===== src/rtl/scaler_read_pkg.sv =====
// Shared widths, retry-counter sizing and FSM state encoding for the scaler channel reader.
package scaler_read_pkg;

    localparam int WORD_W          = 14;
    localparam int COUNT_W         = 2 * WORD_W;
    localparam int MAX_RETRY_LIMIT = 7;
    localparam int RETRY_W         = $clog2(MAX_RETRY_LIMIT + 1);

    typedef enum logic [3:0] {
        ST_IDLE  = 4'd0,
        ST_RDA1  = 4'd1,
        ST_GAPA1 = 4'd2,
        ST_RDB   = 4'd3,
        ST_GAPB  = 4'd4,
        ST_RDA2  = 4'd5,
        ST_GAPA2 = 4'd6,
        ST_CHECK = 4'd7,
        ST_DONE  = 4'd8
    } state_e;

endpackage


===== src/rtl/scaler_strobe_timer.sv =====
// Settle-time down-counter shared by every read phase; o_sample marks the last strobe-low cycle.
module scaler_strobe_timer #(
    parameter int SETTLE_CYCLES = 2
) (
    input  logic i_clk,
    input  logic i_rst_n,
    input  logic i_load,
    output logic o_sample
);

    logic [3:0] r_cnt;

    always_ff @(posedge i_clk or negedge i_rst_n) begin
        if (!i_rst_n) begin
            r_cnt <= 4'd0;
        end else if (i_load) begin
            r_cnt <= 4'(SETTLE_CYCLES);
        end else if (r_cnt != 4'd0) begin
            r_cnt <= r_cnt - 4'd1;
        end
    end

    assign o_sample = (r_cnt == 4'd1);

endmodule


===== src/rtl/scaler_channel_reader.sv =====
// Coherent 28-bit snapshot reader: read A, read B, re-read A, retry on a high-word carry.
// Optional macro SCALER_READ_DELTA_EN adds the delta port and the prev-snapshot register.
module scaler_channel_reader
    import scaler_read_pkg::*;
#(
    parameter int SETTLE_CYCLES = 2,
    parameter int MAX_RETRY     = 3
) (
    input  logic               CLOCK,
    input  logic               rst_,
    input  logic               req,
    output logic               busy,
    output logic               RCHAT_,
    output logic               RCHBT_,
    input  logic [WORD_W-1:0]  CHAT,
    input  logic [WORD_W-1:0]  CHBT,
    output logic [COUNT_W-1:0] count,
    output logic               count_valid,
    input  logic               count_ready,
    output logic               count_err,
    output state_e             o_dbg_state
`ifdef SCALER_READ_DELTA_EN
    ,
    output logic [COUNT_W-1:0] delta
`endif
);

    // Result handshake: count_valid stays high with count/count_err frozen until the
    // edge where count_valid & count_ready are both high; ready alone does nothing.
    state_e               r_state;
    state_e               w_state_next;
    logic                 w_load;
    logic                 w_sample;
    logic                 w_mismatch;
    logic                 w_retry;
    logic [RETRY_W-1:0]   r_retry;
    logic [WORD_W-1:0]    r_a1;
    logic [WORD_W-1:0]    r_a2;
    logic [WORD_W-1:0]    r_b;
    logic [COUNT_W-1:0]   r_count;
    logic                 r_err;
    logic [COUNT_W-1:0]   w_snapshot;
`ifdef SCALER_READ_DELTA_EN
    logic [COUNT_W-1:0]   r_prev;
    logic [COUNT_W-1:0]   r_delta;
`endif

    assign w_mismatch = (r_a1 != r_a2);
    assign w_retry    = w_mismatch && (r_retry < RETRY_W'(MAX_RETRY));
    assign w_snapshot = {r_a2, r_b};

    scaler_strobe_timer #(.SETTLE_CYCLES(SETTLE_CYCLES)) u_timer (
        .i_clk    (CLOCK),
        .i_rst_n  (rst_),
        .i_load   (w_load),
        .o_sample (w_sample)
    );

    always_ff @(posedge CLOCK or negedge rst_) begin
        if (!rst_) begin
            r_state <= ST_IDLE;
        end else begin
            r_state <= w_state_next;
        end
    end

    always_comb begin
        w_state_next = r_state;
        case (r_state)
            ST_IDLE:  if (req) w_state_next = ST_RDA1;
            ST_RDA1:  if (w_sample) w_state_next = ST_GAPA1;
            ST_GAPA1: w_state_next = ST_RDB;
            ST_RDB:   if (w_sample) w_state_next = ST_GAPB;
            ST_GAPB:  w_state_next = ST_RDA2;
            // On a retry pass the CHECK cycle itself is the high gap after A2.
            ST_RDA2:  if (w_sample) w_state_next = (r_retry == '0) ? ST_GAPA2 : ST_CHECK;
            ST_GAPA2: w_state_next = ST_CHECK;
            ST_CHECK: w_state_next = w_retry ? ST_RDB : ST_DONE;
            ST_DONE:  if (count_ready) w_state_next = ST_IDLE;
            default:  w_state_next = ST_IDLE;
        endcase
        w_load = (w_state_next != r_state) &&
                 ((w_state_next == ST_RDA1) || (w_state_next == ST_RDB) ||
                  (w_state_next == ST_RDA2));
    end

    always_comb begin
        RCHAT_      = !((r_state == ST_RDA1) || (r_state == ST_RDA2));
        RCHBT_      = (r_state != ST_RDB);
        busy        = (r_state != ST_IDLE);
        count_valid = (r_state == ST_DONE);
    end

    always_ff @(posedge CLOCK or negedge rst_) begin
        if (!rst_) begin
            r_retry <= '0;
            r_a1    <= '0;
            r_a2    <= '0;
            r_b     <= '0;
            r_count <= '0;
            r_err   <= 1'b0;
`ifdef SCALER_READ_DELTA_EN
            r_prev  <= '0;
            r_delta <= '0;
`endif
        end else begin
            case (r_state)
                ST_IDLE:  if (req) r_retry <= '0;
                ST_RDA1:  if (w_sample) r_a1 <= CHAT;
                ST_RDB:   if (w_sample) r_b <= CHBT;
                ST_RDA2:  if (w_sample) r_a2 <= CHAT;
                ST_CHECK: begin
                    if (w_retry) begin
                        r_a1    <= r_a2;
                        r_retry <= r_retry + RETRY_W'(1);
                    end else begin
                        r_count <= w_snapshot;
                        r_err   <= w_mismatch;
`ifdef SCALER_READ_DELTA_EN
                        r_delta <= w_snapshot - r_prev;
                        r_prev  <= w_snapshot;
`endif
                    end
                end
                default: ;
            endcase
        end
    end

    assign count       = r_count;
    assign count_err   = r_err;
    assign o_dbg_state = r_state;
`ifdef SCALER_READ_DELTA_EN
    assign delta       = r_delta;
`endif

endmodule

===== config.mk =====
export PLATFORM = asap7
export DESIGN_NAME = scaler_channel_reader
export DESIGN_NICKNAME = d
export VERILOG_FILES = /design/src/rtl/scaler_read_pkg.sv /design/src/rtl/scaler_strobe_timer.sv /design/src/rtl/scaler_channel_reader.sv
export SDC_FILE = /design/constraint.sdc
export NUM_CORES = 1
export LEC_CHECK = 0
export ABC_AREA = 1
export ABC_CLOCK_PERIOD_IN_PS = 1000
export BUFFER_PORTS_ARGS = -buffer_cell BUFx2_ASAP7_75t_R
export CORE_AREA = 3 3 14.2 14.4
export CORNER = WC
export DETAILED_ROUTE_END_ITERATION = 16
export DIE_AREA = 0 0 17.2 17.4
export PLACE_DENSITY = 0.82
export REMOVE_ABC_BUFFERS = 1
export SYNTH_ARGS = -nofsm -noshare
export SYNTH_HDL_FRONTEND = slang
export SYNTH_HIERARCHICAL = 1
export SYNTH_MINIMUM_KEEP_SIZE = 0
export SYNTH_SLANG_ARGS = --single-unit

===== constraint.sdc =====
# times in ps, capacitances in fF
create_clock -name CLOCK -period 1000 [get_ports CLOCK]
set_input_delay 200 -clock CLOCK [delete_from_list [all_inputs] [get_ports CLOCK]]
set_output_delay 200 -clock CLOCK [all_outputs]
set_load 0.5 [all_outputs]

Word-level counts from Yosys, hierarchy flattened

Index checks and enable logic that the tools add are counted.

Bits of input ports: 32
Register bits: 82

$add $sub $neg: 2
Bitwise operators: 1
Reductions and logical operators: 18
$lt $le $gt $ge: 1
Equality and inequality tests: 18
Multiplexer cells: 16

Operators by type and width:

| cell                                                | count |
|---|---|
| case mux 4 bit (9 select lines)                     | 1 |
| 2-to-1 mux 4 bit                                    | 8 |
| 2-to-1 mux 14 bit                                   | 2 |
| case mux 14 bit (2 select lines)                    | 1 |
| == test 4 x 3 -> 1 bit (second input constant)      | 5 |
| != test 14 bit                                      | 1 |
| == test 4 x 1 -> 1 bit (second input constant)      | 3 |
| == test 4 x 2 -> 1 bit (second input constant)      | 3 |
| nonzero test 4 bit                                  | 2 |
| 2-to-1 mux 3 bit                                    | 2 |
| case mux 3 bit (2 select lines)                     | 1 |
| AND reduction 2 bit                                 | 3 |
| AND reduction 3 bit                                 | 2 |
| nonzero test 2 bit                                  | 3 |
| == test 4 bit (second input constant)               | 1 |
| logical NOT 4 bit                                   | 1 |
| != test 2 bit (second input constant)               | 2 |
| != test 4 x 2 -> 1 bit (second input constant)      | 1 |
| != test 4 bit                                       | 1 |
| subtractor 4 x 1 -> 4 bit (second input constant)   | 1 |
| adder 3 x 1 -> 3 bit (second input constant)        | 1 |
| logical NOT 3 bit                                   | 1 |
| logical OR 1 bit                                    | 3 |
| < comparator 3 x 2 -> 1 bit (second input constant) | 1 |
| other kinds (5)                                     | 6 |

Depth between registers and ports, before layout

Depth in word-level cells: 9
Mapped depth: 12
Depth with buffers taken out: 11

Hierarchy

Netlist, hierarchy kept.

Modules (own cells, without submodules):

| module                | sequential area each (µm²) | times used | area each (µm²) | cells each |
|---|---|---|---|---|
| scaler_channel_reader | 29.568                     | 1          | 70.013          | 503 |
| scaler_strobe_timer   | 1.516                      | 1          | 3.397           | 24 |

Worst setup path before layout

OpenSTA, ideal clock, no wires.

Path type: flip-flop to flip-flop
Start point: register u_timer.r_cnt[2]
End point: register u_timer.r_cnt[0]
Arrival: 512.3 ps
Period minus slack after synthesis: 548.4 ps
Path buffers: 2
Slack: 451.6 ps
Stages on the path, launching flop included: 12
Required time: 963.9 ps
Library setup time: 36.1 ps
Cells stage by stage: DFFASRHQNx1 > AND2x4 > AND3x1 > BUFx2 > INVx1 > NOR2x1 > BUFx2 > OR3x1 > OAI21x1 > AOI21x1 > OR2x2 > AOI21x1

Cells in the longest elaborated chain, start to end: 8
Elaborated cells on any way between the ends: 15
Classes of those cells: eq/ne (5); mux (5); reduce/logical (5)

Ends and longest elaborated chain:

| item                                                                    | RTL line                                                                              | source |
|---|---|---|
| start, declared                                                         | scaler_strobe_timer.sv:11                                                             | `logic [3:0] r_cnt;` |
| start signal, assigned                                                  | scaler_strobe_timer.sv:17                                                             | `r_cnt <= 4'(SETTLE_CYCLES);` |
| start signal, assigned                                                  | scaler_strobe_timer.sv:19                                                             | `r_cnt <= r_cnt - 4'd1;` |
| == test 4 x 1 -> 1 bit (*)                                              | scaler_strobe_timer.sv:23                                                             | `assign o_sample = (r_cnt == 4'd1);` |
| via w_sample                                                            | scaler_channel_reader.sv:33                                                           | `logic w_sample;` |
| 2-to-1 mux 4 bit, on equally long branches                              | scaler_channel_reader.sv:76, scaler_channel_reader.sv:71, scaler_channel_reader.sv:73 |  |
| case mux 4 bit (9 select lines) (*)                                     | scaler_channel_reader.sv:69                                                           | `case (r_state)` |
| == test 4 x 1 -> 1 bit / == test 4 x 2 -> 1 bit (equally long branches) | scaler_channel_reader.sv:83                                                           | `((w_state_next == ST_RDA1) \|\| (w_state_next == ST_RDB) \|\|` |
| logical OR 1 bit (2 in a row)                                           | scaler_channel_reader.sv:83                                                           |  |
| logical AND 1 bit (*)                                                   | scaler_channel_reader.sv:82                                                           | `w_load = (w_state_next != r_state) &&` |
| via w_load                                                              | scaler_channel_reader.sv:32                                                           | `logic w_load;` |
| 2-to-1 mux 4 bit / nonzero test 2 bit (equally long branches)           | --                                                                                    |  |

The timed path passes the listed nets; every way through them passes the cells marked *.
A chain may end at the register's enable or synchronous reset.

Final worst setup path

Start point: register u_timer.r_cnt[2]
End point: register r_a1[3]

Cells in the longest elaborated chain, start to end: 3

Ends and longest elaborated chain:

| item                             | RTL line                     | source |
|---|---|---|
| == test 4 x 1 -> 1 bit           | scaler_strobe_timer.sv:23    |  |
| via w_sample                     | scaler_channel_reader.sv:33  |  |
| != test 2 x 1 -> 1 bit (no line) | --                           |  |
| AND reduction 3 bit (no line)    | --                           |  |
| end signal, assigned             | scaler_channel_reader.sv:114 | `r_a1 <= r_a2;` |
| end, declared                    | scaler_channel_reader.sv:37  | `logic [WORD_W-1:0] r_a1;` |

The timed path passes the listed nets, and every way through them passes these cells.

==> reports/qor.yml <==
synth.most_common_cell: "INVx1"
route.final.wire_length_mm: 1.469
drv_cap: 0
power.density_mw_per_mm2: 3695
worst-setup-path-type: "flip-flop to flip-flop"
cts_hold_repair.buffers: 0
finalMaxSlewViolations: 0
cts-buffers-inserted: 9
setup.worst_path.start_class: "flip-flop"
global_route_wire_length_before_repair_mm: 2.337
worstPathMaxFanout: 17
cts.root.buffer_cell: "BUFx4"
clock_latency_ps: 95
clk_pin_slew_ps: 37
m3_length_um: 713
die_h_um: 17.40
cts_tree: "done"
h_tree_levels: 3
hold_slack_ps: 95.79
finClkSkew_ps: 6.489
setup_viol: 0
io-pin-count: 69
globalRouteTotalUtil_pct: 5.963
outcome: "finished, final reports clean"
grt_start_max_net_pins: 58
cts.sink_count: 82
ys.flop_type: "DFFASRHQNx1"
synth-seq-area-share_pct: 42.34
yosys_warnings: 33
post_synth_num_cell_types: 27
setup_repair_after_global_routing_missed_its_margin: "false"
placement.io_buffers: 68
endpoint_kind: "flip-flop"
first_global_vias: 4675
first_drt_pass_iteration_count: 4
synth-async-reset-ratio_pct: 100.0
synthTopCellsByCount: "INVx1, DFFASRHQNx1, NAND2x1"
finish.net_count: 692
finalWorstPathRequiredPeriod_ps: 710.3
timing.hold.worst.class: "flip-flop to flip-flop"
clock_path_buffers: 2
num_antenna_cells: 0
yosys-top-cells-area: "DFFASRHQNx1, NAND3x1, OAI21x1"
layout.core_utilization_pct: 68.03
gp_congestion: 0.5599
m4WireLength_um: 205
total_leakage_power_uw: 0.7668
worst-slew-pin-transition_ps: 291.5
area_delta_synth_final_pct: 14.12
synthesis.instances: 527
final.setup.tns_ps: 0
post-route-cell-area_um2: 83.78
detailed_place_hpwl_mm: 1.092
cp.required_ps: 1064
layout_worst_path_cycle_share_pct: 71.03
first_iter_violations: 144
worst_slew_margin_rel_pct: 8.901
core.rowCount: 41
viasPerCell: 6.502
antenna_violating_nets_post_route: 0
netlist.area_leader.share_pct: 42.34
post_synthesis_sequential_element_count: 82
post_synth.cell_area_avg_um2: 0.1393
max_freq_mhz: 1408
fp.dieArea_um2: 299.3
detailroute.via_count: 4857
timing_hold_violations_final: 0
mappedNetlistArea_um2: 73.41
grt.overflow.total: 0
postCtsSetupRepairBufs: 0
average_wire_length_per_cell_after_detail_routing_um: 1.967
detail_route.wirelength.m2_um: 478
drive_gt1_share_pct: 20.75
peakVddDrop_mv: 1.994
design.core.area_um2: 123.1
postPlaceCellArea_um2: 81.97
die_width_um: 17.20
yosys.area.top_type: "DFFASRHQNx1"
critPathArrivalTime_ps: 774
number_of_gates_resized_after_cts: 0
floorplan.initialDensity_pct: 59.61
remaining_drc_errors: 0
## final cells by class
class | count | area [µm²]
Fill cell | 669 | 39.37
Multi-Input combinational cell | 317 | 35.27
Sequential cell | 82 | 31.08
Timing Repair Buffer | 74 | 5.424
Inverter | 94 | 4.214
Tie cell | 82 | 3.587
Tap cell | 82 | 2.391
Clock buffer | 13 | 1.575
Clock inverter | 3 | 0.2333
## worst max-delay path, cell delays in order, from the launching register on
cell	delay, ps
DFFASRHQNx1	121
AND2x4	48
AND3x1	121
INVx1	75
OR4x1	69
BUFx2	73
INVx2	93
OAI21x1	39
NAND2x2	29
## final timing paths
path / startpoint / endpoint / slack (ps) / depth (start not counted)
max in group asynchronous: rst_ / count[24]$_DFFE_PN0P_ / 647 / 2
setup reg to reg: u_timer/r_cnt[2]$_DFFE_PN0P_ / r_a1[3]$_DFFE_PN0P_ / 290 / 8
min in group asynchronous: rst_ / r_retry[1]$_DFFE_PN0P_ / 133 / 1
setup / recovery: u_timer/r_cnt[2]$_DFFE_PN0P_ / r_a1[3]$_DFFE_PN0P_ / 290 / 8
hold reg to reg: count[17]$_DFFE_PN0P_ / count[17]$_DFFE_PN0P_ / 96 / 3
hold / removal: count[17]$_DFFE_PN0P_ / count[17]$_DFFE_PN0P_ / 96 / 3
## kinds of logic (layout without fill, tap and decap cells)
group                     Yosys count  count (layout)  share of synthesized area [%]
DFF                                82              82                          42.34
xor gates and xnor gates           20              20                          4.369
and+or+nand+nor                   192             192                          28.76
buffers and inverters             126             184                          9.494
AOI/OAI and AO/OA                 105             105                          14.92
other                               2              82                         0.1192
## per-layer routing
metal / global-route usage, % / share of wire (%)
M7: 0 / 0
M6: 0 / 0
M5: 2.306 / 4.8
M4: 2.766 / 14
M3: 12.01 / 49
M2: 12.04 / 33
## report_power, final
group / total, µW / switching (µW) / internal [µW]
sequential: 110 / 20.3 / 89.3
combinational: 150 / 81.2 / 68.5
clock: 49.5 / 25.9 / 23.6
## per-stage QoR
stage | total power, µW | setup WS, ps | std cells
finish | 309.6 | 289.7 | 747
floorplan | 239.6 | 329.3 | 575
global route | 321.4 | 269.8 | 747
CTS | 309.7 | 295.6 | 747
global placement | 257.0 | 317.6 | 731
detailed placement | 260.9 | 302.8 | 731
## registers in the layout (all words and copies together), names as in the netlist
register,flops
u_timer/r_cnt,4
r_retry,3
o_dbg_state,4
r_a2,14
r_b,14
r_a1,14
count_err,1
count,28
## placed cells by master (no fill, tap or decap), drive strengths merged
master | netlist | final
INV | 94 | 97
BUF | 32 | 87
DFFASRHQN | 82 | 82
TIEHI | 2 | 82
NAND2 | 64 | 64
OAI21 | 49 | 49
NAND3 | 46 | 46
AO21 | 45 | 45
AND3 | 35 | 35
NOR2 | 29 | 29
XOR2 | 12 | 12
AOI21 | 9 | 9
XNOR2 | 8 | 8
AND2 | 8 | 8
OR3 | 7 | 7
OR4 | 2 | 2
OA21 | 1 | 1
OAI22 | 1 | 1
OR2 | 1 | 1
Power figures use the tool's default switching activity.
